This run uses the ASAP7 PDK with modified .lib files. The gates' delay, capacitance and power values were changed, so the results differ from those of the original ASAP7. The other PDK files (.lef, .gds, wire RC) are unchanged.

$ cat config.mk
export PLATFORM = asap7
export DESIGN_NAME = sequenciador_pc
export DESIGN_NICKNAME = d
export VERILOG_FILES = /design/src/rtl/sequenciador_pc.sv
export SDC_FILE = /design/constraint.sdc
export NUM_CORES = 1
export LEC_CHECK = 0
export ABC_AREA = 1
export BC_NLDM_LIB_FILES = /design/modified/asap7sc7p5t_AO_RVT_FF_nldm_211120.lib /design/modified/asap7sc7p5t_INVBUF_RVT_FF_nldm_220122.lib /design/modified/asap7sc7p5t_OA_RVT_FF_nldm_211120.lib /design/modified/asap7sc7p5t_SIMPLE_RVT_FF_nldm_211120.lib /design/modified/asap7sc7p5t_SEQ_RVT_FF_nldm_220123.lib
export BUFFER_PORTS_ARGS = -buffer_cell BUFx2_ASAP7_75t_R
export CAP_MARGIN = 15
export CORE_MARGIN = 1
export CORE_UTILIZATION = 65
export CORNER = BC
export CTS_BUF_LIST = BUFx2_ASAP7_75t_R BUFx4_ASAP7_75t_R BUFx8_ASAP7_75t_R
export DETAILED_ROUTE_END_ITERATION = 10
export PLACE_DENSITY = 0.95
export SYNTH_ARGS = -nofsm -noshare
export SYNTH_HDL_FRONTEND = slang
export SYNTH_SLANG_ARGS = --single-unit
export TNS_END_PERCENT = 30
$ cat constraint.sdc
# times in ps, capacitances in fF
create_clock -name clock -period 330 [get_ports clock]
set_clock_uncertainty 5 [all_clocks]
set_input_delay 66 -clock clock [delete_from_list [all_inputs] [get_ports clock]]
set_output_delay 66 -clock clock [all_outputs]
set_load 0.5 [all_outputs]
$ cat src/rtl/sequenciador_pc.sv
// Fetch/decode/execute sequencer that produces the next program counter value.
// It also owns the return-address stack used by call and return.
module sequenciador_pc #(
  parameter int PROF_PILHA = 4
) (
  input  logic       clock,
  input  logic       reset,
  input  logic [7:0] endereco_atual,
  input  logic       mem_pronto,
  input  logic [2:0] tipo,
  input  logic       cond,
  input  logic [7:0] alvo,
  input  logic       exec_pronto,
  output logic [7:0] proximo,
  output logic       sinalcontrole_pc,
  output logic       reset_pc,
  output logic       mem_req,
  output logic       carrega_ir,
  output logic       executa,
  output logic       parado,
  output logic       erro_pilha
);

  localparam int PW = $clog2(PROF_PILHA + 1);
  localparam int IW = $clog2(PROF_PILHA);
  localparam logic [PW-1:0] SP_CHEIO = PW'(PROF_PILHA);

  localparam logic [2:0] T_JUMP   = 3'b001;
  localparam logic [2:0] T_BRANCH = 3'b010;
  localparam logic [2:0] T_CALL   = 3'b011;
  localparam logic [2:0] T_RET    = 3'b100;
  localparam logic [2:0] T_HALT   = 3'b101;

  typedef enum logic [2:0] {
    INICIO,
    BUSCA,
    DECODE,
    EXECUTA,
    ATUALIZA,
    PARADO
  } estado_t;

  estado_t       estado_q;
  logic [PW-1:0] sp_q;
  logic [7:0]    pilha_q [PROF_PILHA];
  logic [7:0]    next_pc_q;
  logic [7:0]    next_pc_d;
  logic [7:0]    seq_pc;
  logic [IW-1:0] topo;
  logic          pilha_cheia;
  logic          pilha_vazia;
  logic          push_en;

  always_comb begin
    seq_pc      = endereco_atual + 8'd1;
    pilha_cheia = (sp_q == SP_CHEIO);
    pilha_vazia = (sp_q == '0);
    topo        = IW'(sp_q - 1'b1);
    push_en     = (estado_q == DECODE) && (tipo == T_CALL) && !pilha_cheia;
    next_pc_d   = seq_pc;
    case (tipo)
      T_JUMP:   next_pc_d = alvo;
      T_BRANCH: next_pc_d = cond ? alvo : seq_pc;
      T_CALL:   next_pc_d = alvo;
      T_RET:    next_pc_d = pilha_q[topo];
      default:  next_pc_d = seq_pc;
    endcase
  end

  // Stack storage needs no reset: the pointer alone defines which entries are live.
  always_ff @(posedge clock) begin
    if (push_en) begin
      pilha_q[sp_q[IW-1:0]] <= seq_pc;
    end
  end

  always_ff @(posedge clock or posedge reset) begin
    if (reset) begin
      estado_q         <= INICIO;
      sp_q             <= '0;
      next_pc_q        <= 8'h00;
      proximo          <= 8'h00;
      sinalcontrole_pc <= 1'b0;
      reset_pc         <= 1'b1;
      mem_req          <= 1'b0;
      carrega_ir       <= 1'b0;
      executa          <= 1'b0;
      parado           <= 1'b0;
      erro_pilha       <= 1'b0;
    end else begin
      carrega_ir <= 1'b0;
      executa    <= 1'b0;
      case (estado_q)
        INICIO: begin
          estado_q         <= BUSCA;
          reset_pc         <= 1'b0;
          sinalcontrole_pc <= 1'b1;
          mem_req          <= 1'b1;
        end
        BUSCA: begin
          if (mem_pronto) begin
            estado_q   <= DECODE;
            mem_req    <= 1'b0;
            carrega_ir <= 1'b1;
          end
        end
        DECODE: begin
          next_pc_q <= next_pc_d;
          if (tipo == T_HALT) begin
            estado_q <= PARADO;
            parado   <= 1'b1;
          end else if ((tipo == T_CALL && pilha_cheia) || (tipo == T_RET && pilha_vazia)) begin
            estado_q   <= PARADO;
            parado     <= 1'b1;
            erro_pilha <= 1'b1;
          end else begin
            estado_q <= EXECUTA;
            executa  <= 1'b1;
            if (tipo == T_CALL) begin
              sp_q <= sp_q + 1'b1;
            end else if (tipo == T_RET) begin
              sp_q <= sp_q - 1'b1;
            end
          end
        end
        EXECUTA: begin
          if (exec_pronto) begin
            estado_q         <= ATUALIZA;
            sinalcontrole_pc <= 1'b0;
            proximo          <= next_pc_q;
          end
        end
        ATUALIZA: begin
          estado_q         <= BUSCA;
          sinalcontrole_pc <= 1'b1;
          mem_req          <= 1'b1;
        end
        PARADO: begin
        end
        default: begin
          estado_q <= INICIO;
        end
      endcase
    end
  end

endmodule

$ cat asap7_excerpts/config.mk
# From asap7/config.mk (excerpt)
# A value set with ?= is a default, which the design's own settings replace.
export DONT_USE_CELLS          = *x1p*_ASAP7* *xp*_ASAP7*
export DONT_USE_CELLS          += SDF* ICG*
export IO_PLACER_H             ?= M4
export IO_PLACER_V             ?= M5
export PLACE_DENSITY ?= 0.60
export MIN_ROUTING_LAYER       ?= M2
export MIN_CLK_ROUTING_LAYER   ?= M4
export MAX_ROUTING_LAYER       ?= M7
$ cat asap7_excerpts/tech.lef
# From asap7/lef/asap7_tech_1x_201209.lef (excerpt)
LAYER M1
  TYPE ROUTING ;
  DIRECTION VERTICAL ;
  PITCH 0.036 ;
  WIDTH 0.018 ;
END M1
LAYER M2
  TYPE ROUTING ;
  DIRECTION HORIZONTAL ;
  WIDTH 0.018 ;
  PITCH 0.045 0.036 ;
END M2
LAYER M3
  TYPE ROUTING ;
  DIRECTION VERTICAL ;
  PITCH 0.036 ;
  WIDTH 0.018 ;
END M3
LAYER M4
  TYPE ROUTING ;
  DIRECTION HORIZONTAL ;
  PITCH 0.048 ;
  WIDTH 0.024 ;
END M4
LAYER M5
  TYPE ROUTING ;
  DIRECTION VERTICAL ;
  PITCH 0.048 ;
  WIDTH 0.024 ;
END M5
LAYER M6
  TYPE ROUTING ;
  DIRECTION HORIZONTAL ;
  PITCH 0.064 ;
  WIDTH 0.032 ;
END M6
LAYER M7
  TYPE ROUTING ;
  DIRECTION VERTICAL ;
  PITCH 0.064 ;
  WIDTH 0.032 ;
  TYPE ROUTING ;
  DIRECTION VERTICAL ;
END M7
# From asap7/lef/asap7sc7p5t_28_R_1x_220121a.lef (excerpt)
SITE asap7sc7p5t
  CLASS CORE ;
  SIZE 0.054 BY 0.270 ;
END asap7sc7p5t
$ cat asap7_excerpts/setRC.tcl
# From asap7/setRC.tcl (excerpt)
# kohm/um and fF/um, for estimates until the routed wires are extracted.
set_layer_rc -layer M2 -resistance 4.62311E-02 -capacitance 1.84542E-01
set_layer_rc -layer M3 -resistance 3.63251E-02 -capacitance 1.53955E-01
set_layer_rc -layer M4 -resistance 2.03083E-02 -capacitance 1.89434E-01
set_layer_rc -layer M5 -resistance 1.93005E-02 -capacitance 1.71593E-01
set_layer_rc -layer M6 -resistance 1.18619E-02 -capacitance 1.76146E-01
set_layer_rc -layer M7 -resistance 1.25311E-02 -capacitance 1.47030E-01
set_wire_rc -signal -resistance 3.23151E-02 -capacitance 1.73323E-01
set_wire_rc -clock -resistance 5.13971E-02 -capacitance 1.44549E-01
$ cat asap7_excerpts/modified/cells.lib
/* modified .lib: these are not the original PDK's values */
/* An excerpt, not the whole library; the values are the modified ones that the flow read. Cells:
   for some kinds of gate, the type with the most total area after synthesis of run 1. It also
   covers part of the worst setup path after layout of run 1. Delay tables are given for some arcs
   of that path, cut to the rows and columns near its slews and loads. Of an arc's conditions, only
   those that set its delay on the path are kept. The other tables are samples, cut to their first
   index points. Units and nominal conditions, the same in each file, are given once. Other cells,
   attributes and tables are omitted. */
/* /design/modified/asap7sc7p5t_AO_RVT_FF_nldm_211120.lib (modified) */
library (asap7sc7p5t_AO_RVT_FF_nldm_211120) {
  delay_model : table_lookup;
  capacitive_load_unit (1,ff);
  leakage_power_unit : "1pW";
  time_unit : "1ps";
  voltage_unit : "1V";
  nom_voltage : 0.77;
  lu_table_template (delay_template_7x7_x1) {
    variable_1 : input_net_transition;
    variable_2 : total_output_net_capacitance;
  }
  power_lut_template (power_template_7x7_x1) {
    variable_1 : input_transition_time;
    variable_2 : total_output_net_capacitance;
  }
  cell (AO21x1_ASAP7_75t_R) {
    area : 0.08748;
    leakage_power () {
      value : 108.26;
    }
    pin (Y) {
      direction : output;
      function : "(A1 * A2) + (B)";
      internal_power () {
        related_pin : "B";
        when : "(!A1 * !A2)";
        rise_power (power_template_7x7_x1) {
          index_1 ("5, 10, 20");
          index_2 ("0.72, 1.44");
          values ( \
            "0.0984048, 0.103034", \
            "0.0936798, 0.0974892", \
            "0.0909132, 0.0943663" \
          );
        }
      }
    }
    pin (A1) {
      direction : input;
      capacitance : 0.694409;
    }
    pin (A2) {
      direction : input;
      capacitance : 0.710274;
    }
    pin (B) {
      direction : input;
      capacitance : 0.710599;
    }
  }
  cell (AOI21x1_ASAP7_75t_R) {
    area : 0.11664;
    pin (Y) {
      direction : output;
      function : "(!A1 * !B) + (!A2 * !B)";
      timing () {
        related_pin : "B";
        timing_sense : negative_unate;
        timing_type : combinational;
        when : "(A1 * !A2)";
        cell_rise (delay_template_7x7_x1) {
          index_1 ("20, 40");
          index_2 ("0.36, 0.72, 1.44, 2.88");
          values ( \
            "9.40872, 10.6432, 12.8849, 16.6301", \
            "12.0364, 13.6269, 16.5734, 21.4796" \
          );
        }
      }
    }
    pin (A1) {
      direction : input;
      capacitance : 1.38856;
    }
    pin (A2) {
      direction : input;
      capacitance : 1.22054;
    }
    pin (B) {
      direction : input;
      capacitance : 1.39061;
    }
  }
}
/* /design/modified/asap7sc7p5t_INVBUF_RVT_FF_nldm_220122.lib (modified) */
library (asap7sc7p5t_INVBUF_RVT_FF_nldm_211120) {
  lu_table_template (delay_template_7x7_x1) {
    variable_1 : input_net_transition;
    variable_2 : total_output_net_capacitance;
  }
  cell (BUFx12f_ASAP7_75t_R) {
    area : 0.26244;
    leakage_power () {
      value : 850.632;
    }
    pin (Y) {
      direction : output;
      function : "A";
      timing () {
        related_pin : "A";
        timing_sense : positive_unate;
        timing_type : combinational;
        cell_rise (delay_template_7x7_x1) {
          index_1 ("5, 10, 20");
          index_2 ("5.76, 11.52");
          values ( \
            "17.0658, 19.7619", \
            "19.2706, 21.9608", \
            "22.8785, 25.5998" \
          );
        }
      }
    }
    pin (A) {
      direction : input;
      capacitance : 2.36759;
    }
  }
  cell (INVx1_ASAP7_75t_R) {
    area : 0.04374;
    leakage_power () {
      value : 45.3365;
    }
    pin (Y) {
      direction : output;
      function : "!A";
    }
    pin (A) {
      direction : input;
      capacitance : 0.758925;
    }
  }
  cell (INVx2_ASAP7_75t_R) {
    area : 0.05832;
    pin (Y) {
      direction : output;
      function : "!A";
      timing () {
        related_pin : "A";
        timing_sense : negative_unate;
        timing_type : combinational;
        cell_fall (delay_template_7x7_x1) {
          index_1 ("80, 160, 320");
          index_2 ("2.88, 5.76");
          values ( \
            "19.6175, 29.0151", \
            "24.3324, 36.9096", \
            "29.1786, 46.2052" \
          );
        }
      }
    }
    pin (A) {
      direction : input;
      capacitance : 1.4657;
    }
  }
}
/* /design/modified/asap7sc7p5t_OA_RVT_FF_nldm_211120.lib (modified) */
library (asap7sc7p5t_OA_RVT_FF_nldm_211120) {
  lu_table_template (delay_template_7x7_x1) {
    variable_1 : input_net_transition;
    variable_2 : total_output_net_capacitance;
  }
  cell (OAI21x1_ASAP7_75t_R) {
    area : 0.11664;
    leakage_power () {
      value : 106.227;
    }
    pin (Y) {
      direction : output;
      function : "(!A1 * !A2) + (!B)";
      timing () {
        related_pin : "A1";
        timing_sense : negative_unate;
        timing_type : combinational;
        cell_rise (delay_template_7x7_x1) {
          index_1 ("5, 10");
          index_2 ("0.72, 1.44");
          values ( \
            "10.6737, 13.3561", \
            "12.7813, 15.4216" \
          );
        }
      }
    }
    pin (A1) {
      direction : input;
      capacitance : 1.32595;
    }
    pin (A2) {
      direction : input;
      capacitance : 1.15444;
    }
    pin (B) {
      direction : input;
      capacitance : 1.47541;
    }
  }
}
/* /design/modified/asap7sc7p5t_SIMPLE_RVT_FF_nldm_211120.lib (modified) */
library (asap7sc7p5t_SIMPLE_RVT_FF_nldm_250407) {
  lu_table_template (delay_template_7x7) {
    variable_1 : input_net_transition;
    variable_2 : total_output_net_capacitance;
  }
  power_lut_template (power_template_7x7) {
    variable_1 : input_transition_time;
    variable_2 : total_output_net_capacitance;
  }
  cell (AND2x2_ASAP7_75t_R) {
    area : 0.08748;
    cell_leakage_power : 121.548;
    leakage_power () {
      value : 121.548;
    }
    pin (Y) {
      direction : output;
      function : "(A * B)";
    }
    pin (A) {
      direction : input;
      capacitance : 0.446766;
    }
    pin (B) {
      direction : input;
      capacitance : 0.455839;
    }
  }
  cell (AND3x1_ASAP7_75t_R) {
    area : 0.08748;
    pin (Y) {
      direction : output;
      function : "(A * B * C)";
      timing () {
        related_pin : "C";
        timing_sense : positive_unate;
        timing_type : combinational;
        cell_rise (delay_template_7x7) {
          index_1 ("20, 40, 80, 160");
          index_2 ("11.52, 23.04, 46.08");
          values ( \
            "51.3169, 82.737, 145.427", \
            "53.4709, 84.8825, 147.572", \
            "56.5271, 88.0635, 150.764", \
            "60.9482, 92.5116, 155.379" \
          );
        }
      }
    }
    pin (A) {
      direction : input;
      capacitance : 0.516124;
    }
    pin (B) {
      direction : input;
      capacitance : 0.483833;
    }
    pin (C) {
      direction : input;
      capacitance : 0.509879;
    }
  }
  cell (NAND2x1_ASAP7_75t_R) {
    area : 0.08748;
    cell_leakage_power : 55.4973;
    leakage_power () {
      value : 55.4973;
    }
    pin (Y) {
      direction : output;
      function : "(!A) + (!B)";
      timing () {
        related_pin : "A";
        timing_sense : negative_unate;
        timing_type : combinational;
        cell_rise (delay_template_7x7) {
          index_1 ("5, 10, 20");
          index_2 ("0.72, 1.44, 2.88");
          values ( \
            "11.5549, 14.5382, 20.3375", \
            "13.997, 16.9982, 22.8369", \
            "18.3185, 21.8894, 27.9584" \
          );
        }
      }
    }
    pin (A) {
      direction : input;
      capacitance : 1.1653;
    }
    pin (B) {
      direction : input;
      capacitance : 1.16699;
    }
  }
  cell (NOR2x1_ASAP7_75t_R) {
    area : 0.08748;
    cell_leakage_power : 65.5982;
    leakage_power () {
      value : 65.5982;
    }
    pin (Y) {
      direction : output;
      function : "(!A * !B)";
      internal_power () {
        related_pin : "B";
        rise_power (power_template_7x7) {
          index_1 ("5, 10");
          index_2 ("0.72, 1.44, 2.88");
          values ( \
            "0.693505, 0.709532, 0.722422", \
            "0.675686, 0.688977, 0.706492" \
          );
        }
      }
    }
    pin (A) {
      direction : input;
      capacitance : 0.947813;
    }
    pin (B) {
      direction : input;
      capacitance : 0.960645;
    }
  }
  cell (NOR2x2_ASAP7_75t_R) {
    area : 0.1458;
    pin (Y) {
      direction : output;
      function : "(!A * !B)";
      timing () {
        related_pin : "B";
        timing_sense : negative_unate;
        timing_type : combinational;
        cell_rise (delay_template_7x7) {
          index_1 ("20, 40");
          index_2 ("5.76, 11.52");
          values ( \
            "24.1484, 35.1568", \
            "30.8644, 44.2564" \
          );
        }
      }
    }
    pin (A) {
      direction : input;
      capacitance : 1.83423;
    }
    pin (B) {
      direction : input;
      capacitance : 1.93712;
    }
  }
  cell (OR4x1_ASAP7_75t_R) {
    area : 0.10206;
    cell_leakage_power : 62.8269;
    leakage_power () {
      value : 62.8269;
    }
    pin (Y) {
      direction : output;
      function : "(A) + (B) + (C) + (D)";
      timing () {
        related_pin : "A";
        timing_sense : positive_unate;
        timing_type : combinational;
        cell_rise (delay_template_7x7) {
          index_1 ("5, 10, 20");
          index_2 ("0.72, 1.44");
          values ( \
            "9.36426, 11.2977", \
            "10.7023, 12.638", \
            "12.5466, 14.521" \
          );
        }
      }
    }
    pin (A) {
      direction : input;
      capacitance : 0.702915;
    }
    pin (B) {
      direction : input;
      capacitance : 0.6566;
    }
    pin (C) {
      direction : input;
      capacitance : 0.655197;
    }
    pin (D) {
      direction : input;
      capacitance : 0.674574;
    }
  }
  cell (TIEHIx1_ASAP7_75t_R) {
    area : 0.04374;
    cell_leakage_power : 0.882143;
    leakage_power () {
      value : 0.882143;
    }
    pin (H) {
      direction : output;
      function : "1";
    }
  }
  cell (XOR2x2_ASAP7_75t_R) {
    area : 0.16038;
    cell_leakage_power : 181.378;
    leakage_power () {
      value : 181.378;
    }
    pin (Y) {
      direction : output;
      function : "(A * !B) + (!A * B)";
      timing () {
        related_pin : "A";
        timing_sense : non_unate;
        timing_type : combinational;
        cell_rise (delay_template_7x7) {
          index_1 ("5, 10");
          index_2 ("1.44, 2.88, 5.76");
          values ( \
            "24.6444, 27.4026, 32.0978", \
            "26.2099, 28.9724, 33.6667" \
          );
        }
      }
    }
    pin (A) {
      direction : input;
      capacitance : 1.08545;
    }
    pin (B) {
      direction : input;
      capacitance : 1.1791;
    }
  }
}
/* /design/modified/asap7sc7p5t_SEQ_RVT_FF_nldm_220123.lib (modified) */
library (asap7sc7p5t_SEQ_RVT_FF_nldm_220123) {
  lu_table_template (delay_template_7x7) {
    variable_1 : input_net_transition;
    variable_2 : total_output_net_capacitance;
  }
  power_lut_template (passive_power_template_7x1) {
    variable_1 : input_transition_time;
  }
  cell (DFFASRHQNx1_ASAP7_75t_R) {
    area : 0.37908;
    leakage_power () {
      value : 219.272;
    }
    pin (QN) {
      direction : output;
      function : "IQN";
      timing () {
        related_pin : "CLK";
        timing_sense : non_unate;
        timing_type : rising_edge;
        cell_rise (delay_template_7x7) {
          index_1 ("20, 40");
          index_2 ("5.76, 11.52, 23.04");
          values ( \
            "54.8003, 69.8096, 97.7631", \
            "58.3744, 73.3777, 101.349" \
          );
        }
      }
    }
    pin (CLK) {
      direction : input;
      capacitance : 0.568562;
      internal_power () {
        when : "(!D * !RESETN * !SETN * !QN)";
        rise_power (passive_power_template_7x1) {
          index_1 ("5, 10");
          values ( \
            "0.317775, 0.313177" \
          );
        }
      }
    }
    pin (D) {
      direction : input;
      capacitance : 0.704475;
    }
    pin (RESETN) {
      direction : input;
      capacitance : 0.907287;
    }
    pin (SETN) {
      direction : input;
      capacitance : 1.31584;
    }
    ff (IQN,IQNN) {
      clear : "!SETN";
      clocked_on : "CLK";
      next_state : "!D";
      preset : "!RESETN";
    }
  }
}
The following results are with the modified .lib, not the original.
; ---- Word level (Yosys, flattened, before mapping)
; Memory sizes are Yosys's and may differ from the RTL's.
; Cells that the tools add are included.
[totals]
register_bits = 29
ramBits = 32
inputBits = 24
out_inout_bits = 15
elab_cells = 74
memories = 1
[memory_table]
columns = name, depth, width, read_ports, rd_clocked_by_memory_dff, wr, line
row1 = pilha_q, 4, 8, 1, 0, 1, 45  ; logic [7:0] pilha_q [PROF_PILHA];
[classes]
n_addsub = 3
n_eq_ne = 13
mux = 22
n_bitwise = 3
reduce_logical = 21
[op_table]
columns = cell, count
row1 = case mux 8 bit (3 select lines), 1
row2 = 2-to-1 mux 3 bit, 6
row3 = "== test 3 bit, second input constant", 5
row4 = case mux 3 bit (5 select lines), 1
row5 = "== test 3 x 2 -> 1 bit, second input constant", 4
row6 = 2-to-1 mux 1 bit, 11
row7 = "adder 8 x 1 -> 8 bit, second input constant", 1
row8 = 2-to-1 mux 8 bit, 1
row9 = AND reduction 2 bit, 4
row10 = nonzero test 2 bit, 4
row11 = "== test 3 x 1 -> 1 bit, second input constant", 2
row12 = zero test 3 bit, 2
row13 = AND reduction 3 bit, 2
row14 = logical AND 1 bit, 4
row15 = "inequality test 2 bit, second input constant", 2
row16 = case mux 1 bit (2 select lines), 2
row17 = AND reduction 4 bit, 1
row18 = OR reduction 2 bit, 2
row19 = "adder 3 x 1 -> 3 bit, second input constant", 1
row20 = NOT 1 bit, 3
row21 = "subtractor 3 x 1 -> 3 bit, second input constant", 1
row22 = zero test 1 bit, 1
row23 = logical OR 1 bit, 1

; ---- Longest topological paths before layout
; Gate-level depths: netlist of run 1.
[logic_depth]
ltp_word = 6
mapped_depth = 9
ltp_nobuf = 7

; ---- Worst setup path after synthesis of run 1
; Ideal clock, no wire load.
[synth_timing]
path_kind = input-to-reg
start = input port tipo[2]
end = memory pilha_q[2][6]
setup_time_ps = 13.5
t_arrival_ps = 211.4
setup_slack_ps = 100.1
path_stages = 8
path_cell_list = INVx1 > AND3x1 > BUFx3 > AND3x1 > BUFx6f > BUFx12f > NOR2x2 > AOI21x1
[synth_via]
elab_chain_cells = 5
[synth_lines]
columns = item, line
row1 = start: declaration, 10  ; input logic [2:0] tipo,
row2 = == test 3 x 2 -> 1 bit, 59  ; push_en = (estado_q == DECODE) && (tipo == T_CALL) && !pilha_cheia;
row3 = logical AND 1 bit (2 in series), 59
row4 = 2-to-1 mux 1 bit, 72  ; if (push_en) begin
row5 = 2-to-1 mux 1 bit (not written as such), 73  ; pilha_q[sp_q[IW-1:0]] <= seq_pc;
row6 = end: declaration, 45
; Every way passes these cells.

; ---- Worst setup path after layout of run 1
[layout_timing]
start = register sp_q[0]
end = memory pilha_q[2][6]
[layout_via]
elab_chain_cells = 5
[layout_lines]
columns = item, line
row1 = start: declaration, 44  ; logic [PW-1:0] sp_q;
row2 = start signal: assignment, 120  ; sp_q <= sp_q + 1'b1;
row3 = start signal: assignment, 122  ; sp_q <= sp_q - 1'b1;
row4 = == test 3 bit, 56  ; pilha_cheia = (sp_q == SP_CHEIO);
row5 = zero test 1 bit, 59
row6 = logical AND 1 bit, 59
row7 = 2-to-1 mux 1 bit, 72
row8 = 2-to-1 mux 1 bit (not written as such), 73
; Several ways; a longest one is shown, not always the timed one.

; ---- The excerpt's cells in the synthesized netlist of run 1
[synth_cell_usage]
columns = cell_type, count, total_area_um2
row1 = DFFASRHQNx1, 29, 10.993
row2 = AO21x1, 49, 4.287
row3 = AOI21x1, 31, 3.616
row4 = NOR2x1, 37, 3.237
row5 = INVx1, 69, 3.018
row6 = AND2x2, 23, 2.012
row7 = AND3x1, 22, 1.925
row8 = NOR2x2, 12, 1.750
row9 = BUFx12f, 4, 1.050
row10 = XOR2x2, 6, 0.962
row11 = NAND2x1, 5, 0.437
row12 = OAI21x1, 3, 0.350
row13 = OR4x1, 3, 0.306
row14 = INVx2, 4, 0.233
row15 = TIEHIx1, 1, 0.044
row16 = other types (16), 78, 15.251
row17 = total, 376, 49.470

; ---- Slew, load and delay along the final worst setup path of run 1
; With extracted wires. A load is pins plus wire; the timer also models wire resistance, so a delay can differ from the table's value at that load.
[layout_launch]
path_kind = reg-to-reg
launch_clk_at_ps = 65.5
[layout_arcs]
columns = cell_type, arc, edges, wire_delay_in_ps, in_slew_ps, fanout, load_cap_fF, arc_delay_ps
row1 = DFFASRHQNx1, CLK -> QN, rise -> rise, 0.0, 32.8, 16, 16.64, 83.1
row2 = INVx2, A -> Y, rise -> fall, 2.6, 101.7, 3, 3.24, 22.1
row3 = NOR2x2, B -> Y, fall -> rise, 0.2, 31.7, 8, 8.14, 32.5
row4 = AND3x1, C -> Y, rise -> rise, 0.2, 54.7, 16, 18.21, 71.3
row5 = NOR2x2, B -> Y, rise -> fall, 3.6, 122.2, 1, 1.50, 24.4
row6 = AOI21x1, B -> Y, fall -> rise, 0.1, 32.1, 1, 0.73, 12.5
[layout_path_end]
t_arrival_ps = 318.1
required_ps = 378.5
setup_slack_ps = 60.4

The following results are with the modified .lib, not the original.
==> qor.yml, run 1 <==
outcome: "finished clean"
gp_congestion: 0.526
drt_wl_total_um: 802
path_clk_slew_ps: 35
synth_area_leaders: "DFFASRHQNx1 (22%), DFFHQNx1 (19%), AO21x1 (8.7%), AOI21x1 (7.3%), NOR2x1 (6.5%)"
setup_viol: 0
maxSlewHeadroom_pct: 59.2
fin_crit_sh_pct: 81.7
whs_ps: 12.2
vias: 3184
nets: 462
worst_setup_path_start_kind: "register"
drc: 0
antenna_cells: 0
hold_path.class: "in2reg"
synthToLayoutAreaGrowth_pct: 10.1
grt_start_max_net_pins: 30
cap_viol_max_count: 0
synth_area_um2: 49.5
via_per_inst: 6.28
finalCriticalPeriod_ps: 270
io_pins: 39
synth_largest_area_cell: "DFFASRHQNx1"
max_freq_ghz: 3.71
syn_area_per_cell_um2: 0.132
grt.overflow.total: 0
crit_type: "reg2reg"
ys_top_cells_by_count: "INVx1 (69), AO21x1 (49), NOR2x1 (37)"
worstReg2RegEnd: "pilha_q[2][6]"
r2r_start: "sp_q[0]"
fp.dieH_um: 10.7
drt_iter0_markers: 64
cts_tree: "built"
wire_per_inst_um: 1.58
start_util_pct: 65.9
antenna_left: 0
synth.distinct_cells: 31
ir_drop_v: 0.00266
async_flop_share_pct: 47.5
ys_seq_area_share_pct: 41.1
row_count: 32
dr.pass1.iters: 3
synth_cells: 376
cts_hold_buffers: 0
p_leak_nw: 41.2
numCtsBuffers: 9
dp_hpwl_um: 630
core_area_um2: 75.1
pwr_density_cell_nw_per_um2: 9020
synth_top_area_share_pct: 22.2
cp_data_arrival_time_ps: 318
clockRootBuffer: "BUFx2"
clk_latency_ps: 67
synthFlopType: "DFFHQNx1"
ctsHtreeMaxLevel: 3
fp.dieArea_um2: 115
whs_path_depth: 3
cts.sinks: 61
worst_pin_slew_ps: 130
worstRegToRegCells: 5
synth-seq-cells: 61
clk_path_buf_depth: 2
required_ps: 378
fp.dieW_um: 10.7
fin_setup_tns_ps: 0
cts_resized: 0
endpoint: "pilha_q[2][6]"
grt_pass1_wl_um: 1370
portBuffers: 38
hold_viol_final: 0
crit_path_end_kind: "register"
yosysWarnings: 1
cp_max_fo: 16
r2r_slack_ps: 60
synth.most_common_cell: "INVx1"
startpoint: "sp_q[0]"
rsz0062_at_grt: "false"
track_usage_pct: 9.32
cts_setup_buffers: 0
grt_pass1_vias: 3153
slew_violations: 0
drive_gt1_share_pct: 25.3
## layout make-up
| type | instances | area (um^2) |
|---|---|---|
| multi-input combinational | 221 | 23.1 |
| fill | 377 | 20.6 |
| sequential | 61 | 20.3 |
| inverter | 74 | 3.34 |
| timing repair buffer | 42 | 3.18 |
| tap | 64 | 1.87 |
| clock buffer | 15 | 1.36 |
| tie | 29 | 1.27 |
| clock inverter | 1 | 0.0583 |
## flip-flops by register name, indices dropped and copies added (netlist names)
| register | flops |
|---|---|
| erro_pilha | 1 |
| parado | 1 |
| sinalcontrole_pc | 1 |
| mem_req | 1 |
| proximo | 8 |
| pilha_q | 32 |
| reset_pc | 1 |
| sp_q | 3 |
| next_pc_q | 8 |
| executa | 1 |
| carrega_ir | 1 |
| estado_q | 3 |
## report_power, final
part	internal [mW]	switching [mW]
clock network	0.0755	0.103
logic	0.0312	0.0441
registers	0.231	0.00633
total	0.338	0.153
## stage by stage
step	worst slack [ps]	power, mW	std cells	cell area [um^2]	util (%)
detailed placement	44.1	0.321	491	53.1	70.6
global route	49.6	0.502	507	54.5	72.5
finish	60.4	0.491	507	54.5	72.5
global placement	51.9	0.320	491	53.1	70.6
CTS	60.3	0.490	507	54.5	72.5
floorplan	100	0.307	404	50.7	-
## layout by cell type, fill, tap and decap left out, types with 3 or more instances in the layout
master	Yosys	layout
OAI21x1	3	3
AOI21x1	31	31
INVx2	4	5
DFFHQNx1	32	32
TIEHIx1	1	29
AO22x1	3	3
AND3x1	22	22
XOR2x2	6	6
NOR2x2	12	12
BUFx3	4	3
AOI211x1	4	4
AND2x2	23	23
AO21x1	49	49
DFFASRHQNx1	29	29
NOR2x1	37	37
INVx1	69	69
OR4x1	3	3
NAND2x1	5	5
AOI22x1	12	12
BUFx2	4	49
## critical path, cell delays in order (launching register included)
cell	delay, ps
DFFASRHQNx1	83
INVx2	22
NOR2x2	33
AND3x1	71
NOR2x2	24
AOI21x1	12
## cell families (layout without fill, tap and decap cells)
kind of cell	count (synthesis)	count (layout)	share of synthesized area, %
compound gates	105	105	23.3
buf+inv	93	132	12.2
simple gates	108	108	20.7
flops	61	61	41.1
xor+xnor	8	8	2.59
other cells	1	29	0.0884
## worst min path at each step
| stage | from | to | slack [ps] |
|---|---|---|---|
| CTS | alvo[2] | next_pc_q[2] | 13 |
| global placement | erro_pilha | erro_pilha | 33 |
| floorplan | erro_pilha | erro_pilha | 32 |
| detailed placement | erro_pilha | erro_pilha | 33 |
| finish | alvo[2] | next_pc_q[2] | 12 |
| global route | alvo[2] | next_pc_q[2] | 10 |
## per-layer routing
layer | GRT usage, % | vias to the layer above | wire, um
M1 | - | 1289 | -
M2 | 19.9 | 1701 | 274
M3 | 19.8 | 167 | 419
M4 | 2.85 | 27 | 87
M5 | 2.96 | 0 | 21
M6 | 0 | 0 | 0
M7 | 0 | - | 0
No activity file was read; power rests on OpenSTA's default activity.
==> run 2, diff against run 1 <==
- CORE_UTILIZATION: 65 -> 55
- PLACE_DENSITY: 0.95 -> 0.88
- clock period: 330 -> 240 ps (I/O delays scaled with it)
The following results are with the modified .lib, not the original.
==> run 2 against run 1 <==
Compared with the run above: register-to-register slack got worse by 39 ps; total power increased by 34%; worst hold slack got worse by 8.1 ps; via count increased by 3.5%; wire length increased by 2.9%.
==> qor.yml, run 2 (synthesized netlist as in run 1, its figures left out) <==
outcome: "finished clean"
path_buf_inv: 2  # +1
cts_tree: "built"
switching_share_pct: 35.0  # +3.8 points
core_area_um2: 86.8  # +15%
r2r_slack_ps: 22  # -39 ps
setup_viol: 0  # unchanged
crit_family: "flip-flops"
cp_data_arrival_time_ps: 278  # -40 ps
whs_ps: 4.13  # -8.09 ps
hold_viol_final: 0  # unchanged
worst_pin_slew_ps: 90.7  # -39.8 ps
grt_pass1_wl_um: 1400  # +2.3%
dp_hpwl_um: 673  # +6.8%
synthToLayoutAreaGrowth_pct: 14.0
vias: 3297  # +3.5%
total_power_mw: 0.656  # +34%
final_cells: 534  # +5.3%
crit_type: "reg2reg"
fp.dieH_um: 11.5  # +7.1%
cts.sinks: 61  # unchanged
combPwrFrac_pct: 16.8  # +1.5 points
max_freq_ghz: 4.58  # +23%
place_area_um2: 54.6  # +2.9%
finalCriticalPeriod_ps: 218  # -51.1 ps
start_util_pct: 57.0  # -8.8 points
fin_util_pct: 65.0  # -7.5 points
worst_slack_ps: 21.5  # -38.9 ps
drive_gt1_share_pct: 29.0  # +3.7 points
gp_congestion: 0.574  # +9.1%
maxSlewHeadroom_pct: 71.7  # +12 points
ir_drop_v: 0.00374  # +40%
clk_path_buf_depth: 2  # unchanged
worstReg2RegEnd: "next_pc_q[1]"
largest_reg_flops: 32  # unchanged
cp_max_fo: 11  # -5
fin_crit_sh_pct: 91.0  # +9.3 points
worst_path_max_delay_cell: "DFFASRHQNx1"
io_pins: 39  # unchanged
required_ps: 300  # -79 ps
dr.pass1.iters: 2  # -1
antenna_left: 0  # unchanged
endpoint: "next_pc_q[1]"
fp.dieArea_um2: 132  # +15%
numCtsBuffers: 9  # unchanged
hold_path.class: "in2reg"
cp_common_cell: "AOI21x1"
route.m4.wl_um: 77  # -11%
via_per_inst: 6.17  # -1.7%
cp_num_cells: 7  # +2
worstRegToRegCells: 7  # +2
pwr_density_cell_nw_per_um2: 11600  # +29%
drt_iter0_markers: 39  # -39%
crit_path_end_kind: "register"
rsz0062_at_grt: "false"
slew_violations: 0  # unchanged
track_usage_pct: 8.07  # -1.3 points
startpoint: "sp_q[0]"
fin_setup_tns_ps: 0  # unchanged
grt_start_max_net_pins: 17  # -43%
layout_commonest_cell: "INVx1"
drt-m2-wl_um: 307  # +12%
stdcell_area_um2: 56.4  # +3.5%
cap_viol_max_count: 0  # unchanged
nets: 485  # +5.0%
layout_common_cells: "INVx1 (69), BUFx2 (57), AO21x1 (49)"
power_frac_clock_pct: 33.5  # -2.8 points
wire_per_inst_um: 1.54  # -2.3%
wl_m3_um: 410  # -2.1%
portBuffers: 38  # unchanged
clockRootBuffer: "BUFx2"
worst_setup_path_start_kind: "register"
drt_wl_total_um: 825  # +2.9%
r2r_start: "sp_q[0]"
grt.overflow.total: 0  # unchanged
critical-path-max-stage-delay_ps: 73  # -10 ps
p_seq_share_pct: 49.7  # +1.3 points
worstPathCellList: "INVx2 > NOR2x2 > BUFx3 > AO22x1 > AO21x1 > AOI21x1 > AOI21x1"
dpl.cell_count: 509  # +3.7%
p_sw_mw: 0.229  # +50%
p_leak_nw: 44.0  # +6.8%
ctsHtreeMaxLevel: 3  # unchanged
antenna_cells: 0  # unchanged
path_clk_slew_ps: 38  # +4 ps
grt_pass1_vias: 3167  # +0.44%
clk_latency_ps: 67  # about the same
p_int_mw: 0.427  # +26%
drc: 0  # unchanged
post-place-ws_ps: 4.05  # -40.1 ps
row_count: 34  # +6.3%
fp.dieW_um: 11.5  # +7.1%
-- run 2: changes by cell type in the layout (fill, tap and decap cells not counted), sizes merged --
cell and change:
BUF +18, INV +5
-- run 2: worst min-delay path, cell delays in order --
cell and delay (ps):
BUFx2 15, AND2x2 14, AOI21x1 7, AOI21x1 7
-- run 2: layer usage --
metal  vias to the layer above  share of wire, %  track usage [%]
M7                           -                 0                0
M6                           0                 0                0
M5                           0               3.5             2.99
M4                          30               9.3             2.58
M3                         182                50             16.6
M2                        1750                37             17.2
M1                        1335                 -                -
-- run 2: power by group through the flow --
| stage | Sequential, mW | Clock [mW] | Combinational, mW |
|---|---|---|---|
| 3_3_place_gp | 0.337 | 0 | 0.105 |
| 2_1_floorplan | 0.333 | 0 | 0.0889 |
| 4_1_cts | 0.326 | 0.220 | 0.109 |
| 5_1_grt | 0.327 | 0.232 | 0.115 |
| 6_report | 0.326 | 0.220 | 0.110 |
| 3_5_place_dp | 0.337 | 0 | 0.107 |
-- run 2: worst min-delay path by stage --
stage	from	end	slack (ps)	cells past startpoint
after detailed placement	erro_pilha	erro_pilha	33	1
after CTS	alvo[4]	next_pc_q[4]	0.4	4
final	alvo[1]	next_pc_q[1]	4	4
after global routing	alvo[1]	next_pc_q[1]	0.2	4
after global placement	erro_pilha	erro_pilha	34	1
after floorplan	erro_pilha	erro_pilha	32	1
-- run 2: area by class of cell --
class,count,area [um^2]
Sequential cell,61,20.3
Clock inverter,6,0.423
Clock buffer,10,0.729
Timing Repair Buffer,65,5.23
Tap cell,68,1.98
Tie cell,29,1.27
Multi-Input combinational cell,221,23.1
Fill cell,414,30.4
Inverter,74,3.34
-- run 2: repair_timing --
item | CTS | global route
hold endpoints to repair | 12 | 2
hold buffers | 7 | 2
resized for setup | 0 | 0
setup buffers | 0 | 0
==> run 3, diff against run 2 <==
--- a/config.mk
+++ b/config.mk
@@ -6,5 +6,4 @@
 export NUM_CORES = 1
 export LEC_CHECK = 0
-export ABC_AREA = 1
 export BC_NLDM_LIB_FILES = /design/modified/asap7sc7p5t_AO_RVT_FF_nldm_211120.lib /design/modified/asap7sc7p5t_INVBUF_RVT_FF_nldm_220122.lib /design/modified/asap7sc7p5t_OA_RVT_FF_nldm_211120.lib /design/modified/asap7sc7p5t_SIMPLE_RVT_FF_nldm_211120.lib /design/modified/asap7sc7p5t_SEQ_RVT_FF_nldm_220123.lib
 export BUFFER_PORTS_ARGS = -buffer_cell BUFx2_ASAP7_75t_R
--- a/constraint.sdc
+++ b/constraint.sdc
@@ -4,3 +4,3 @@
 set_input_delay 48 -clock clock [delete_from_list [all_inputs] [get_ports clock]]
 set_output_delay 48 -clock clock [all_outputs]
-set_load 0.5 [all_outputs]
+set_load 5 [all_outputs]
The following results are with the modified .lib, not the original.
==> run 3 against run 2 <==
Compared with the run above: die area fell by 5.1%; worst setup slack worse by 16 ps; sequential share of layout area increased by 2.6 points; register-to-register slack worse by 16 ps; core utilization fell by 0.26 points; synthesized area down 6.2%; flip-flop and latch count stayed put; combinational power shrank 51%; critical path type unchanged; critical endpoint is now next_pc_q[0].
==> qor.yml, run 3 <==
cts.sinks: 61  # unchanged
gp_congestion: 0.546  # -4.9%
multiInputGateArea_um2: 21.9  # -5.3%
core_area_um2: 81.3  # -6.3%
outcome: "finished clean"
clockRootBuffer: "BUFx2"
track_usage_pct: 8.12  # +0.050 points
drc: 0  # unchanged
switching_share_pct: 32.0  # -3.0 points
synthFlopType: "DFFHQNx1"
fp.dieArea_um2: 125  # -5.1%
fp.dieW_um: 11.2  # -2.6%
synth_top_area_share_pct: 23.7  # +1.5 points
wire_per_inst_um: 1.59  # +3.2%
busiest_layer: "M2"
fin_setup_tns_ps: 0  # unchanged
ctsHtreeMaxLevel: 3  # unchanged
async_flop_share_pct: 47.5  # unchanged
fp.dieH_um: 11.2  # -2.6%
dr.pass1.iters: 4  # +2
synth_area_leaders: "DFFASRHQNx1 (24%), DFFHQNx1 (20%), NAND2x1 (8.1%), AOI21x1 (7.8%), OA21x2 (6.6%)"
path_clk_slew_ps: 36  # -3 ps
cts_tree: "built"
worstRegToRegCells: 6  # -1
synth_cells: 340  # -9.6%
via_per_inst: 6.49  # +5.1%
antenna_left: 0  # unchanged
slew_violations: 0  # unchanged
layout_common_cells: "BUFx2 (51), NAND2x1 (43), INVx1 (42)"
antenna_cells: 0  # unchanged
clk_latency_ps: 66  # about the same
power_frac_clock_pct: 35.3  # +1.8 points
synthToLayoutAreaGrowth_pct: 13.4
largest_reg_flops: 32  # unchanged
cts_setup_buffers: 0  # unchanged
r2r_start: "sp_q[1]"
use_m3_pct: 16.1  # -0.54 points
nFillCells: 413  # -0.24%
worstReg2RegEnd: "next_pc_q[0]"
maxSlewHeadroom_pct: 64.1  # -7.6 points
ir_drop_v: 0.00295  # -21%
cts_resized: 0  # unchanged
crit_type: "reg2reg"
seq_area_um2: 20.3  # unchanged
grt_start_max_net_pins: 27  # +10
yosysWarnings: 1  # unchanged
p_seq_share_pct: 55.3  # +5.6 points
combPwrFrac_pct: 9.5  # -7.3 points
fin_crit_sh_pct: 97.6  # +6.5 points
setup_viol: 0  # unchanged
numCtsBuffers: 9  # unchanged
portBuffers: 38  # unchanged
cts_hold_buffers: 3  # -4
p_sw_mw: 0.181  # -21%
worstPathCellList: "BUFx6f > NAND2x1 > OA211x2 > OAI21x1 > OA211x2 > AOI21x1"
gr-usage-m4_pct: 2.44  # -0.15 points
place_area_um2: 51.4  # -5.8%
final_cells: 480  # -10%
hold_viol_final: 0  # unchanged
synth.distinct_cells: 28  # -9.7%
worst_path_max_delay_cell: "OA211x2"
globalRoutem2Util_pct: 18.0  # +0.83 points
cap_viol_max_count: 0  # unchanged
drive_gt1_share_pct: 36.7  # +7.7 points
io_pins: 39  # unchanged
ys_top_cells_by_count: "NAND2x1 (43), INVx1 (41), DFFHQNx1 (32)"
synth-seq-cells: 61  # unchanged
start_util_pct: 57.1  # +0.066 points
worst_setup_path_start_kind: "register"
rsz0062_at_grt: "false"
dp_hpwl_um: 591  # -12%
hold_path.class: "in2async"
nets: 434  # -11%
syn_area_per_cell_um2: 0.137  # +3.8%
synth_area_um2: 46.4  # -6.2%
grt.overflow.total: 0  # unchanged
max_freq_ghz: 4.27  # -6.7%
row_count: 33  # -2.9%
whs_ps: 2.67  # -1.45 ps
ys_seq_area_share_pct: 43.8  # +2.7 points
synth.most_common_cell: "NAND2x1"
grt_pass1_vias: 2997  # -5.4%
clk_path_buf_depth: 2  # unchanged
crit_path_end_kind: "register"
cp_common_cell: "OA211x2"
synth_largest_area_cell: "DFFASRHQNx1"
drt_wl_total_um: 765  # -7.3%
critical-path-max-stage-delay_ps: 48  # -25 ps
cp_max_fo: 26  # +15
pwr_density_cell_nw_per_um2: 10700  # -7.7%
cp_data_arrival_time_ps: 281  # +3 ps
worst_pin_slew_ps: 115  # +24.3 ps
layout_commonest_cell: "BUFx2"
finalCriticalPeriod_ps: 234  # +15.6 ps
required_ps: 287  # -12 ps
dpl.cell_count: 462  # -9.2%
stdcell_area_um2: 52.6  # -6.6%
p_int_mw: 0.384  # -9.9%
grt_pass1_wl_um: 1320  # -5.9%
vias: 3116  # -5.5%
r2r_slack_ps: 6  # -16 ps
drt_iter0_markers: 62  # +59%
p_leak_nw: 42.0  # -4.6%
[run 3: worst max-delay path by stage]
stage                           start            end  slack, ps
after floorplan           estado_q[1]  pilha_q[2][5]         12
after global placement        tipo[1]   next_pc_q[0]          8
after detailed placement      tipo[1]   next_pc_q[0]          5
after CTS                     sp_q[1]   next_pc_q[0]         13
after global routing          sp_q[1]   next_pc_q[0]          3
final                         sp_q[1]   next_pc_q[0]          6
[run 3: worst max-delay path, delay by kind of cell, from the launching register on]
| kind | cells | cell delay [ps] |
|---|---|---|
| compound gates | 4 | 102 |
| buf+inv | 1 | 35 |
| flops | 1 | 46 |
| simple gates | 1 | 27 |
[run 3: power by group through the flow]
stage               Combinational, mW  Sequential [mW]  Clock, mW
floorplan                      0.0368            0.323          0
global placement               0.0516            0.324          0
detailed placement             0.0522            0.324          0
CTS                            0.0533            0.312      0.200
global route                   0.0565            0.313      0.211
finish                         0.0535            0.312      0.199
[run 3: layer usage]
metal	wire length, um	up-vias	share of wire, %
M5	25	0	3.3
M7	0	-	0
M1	-	1240	-
M2	286	1692	37
M3	378	157	49
M6	0	0	0
M4	75	27	9.8
[run 3: area by class of cell]
cell class	count	share of cell area [%]
multi-input combinational	212	41.5
sequential	61	38.6
timing repair buffer	54	8.17
inverter	43	3.68
tap	66	3.66
tie	29	2.41
clock buffer	10	1.39
clock inverter	5	0.554
[run 3: cell families after synthesis]
logic type	synth area share (%)
AND/OR/NAND/NOR	18.9
XOR/XNOR	2.76
AO/OA/AOI/OAI	25.4
flip-flops	43.8
buffers and inverters	9.05
other	0.0942
[run 3: stage by stage]
stage	power (mW)	utilization (%)	worst slack (ps)
after floorplan	0.360	-	12.1
after global placement	0.375	63.2	8.05
after detailed placement	0.376	63.2	5.00
after CTS	0.565	64.7	13.3
after global routing	0.580	64.7	2.57
final	0.565	64.7	5.87
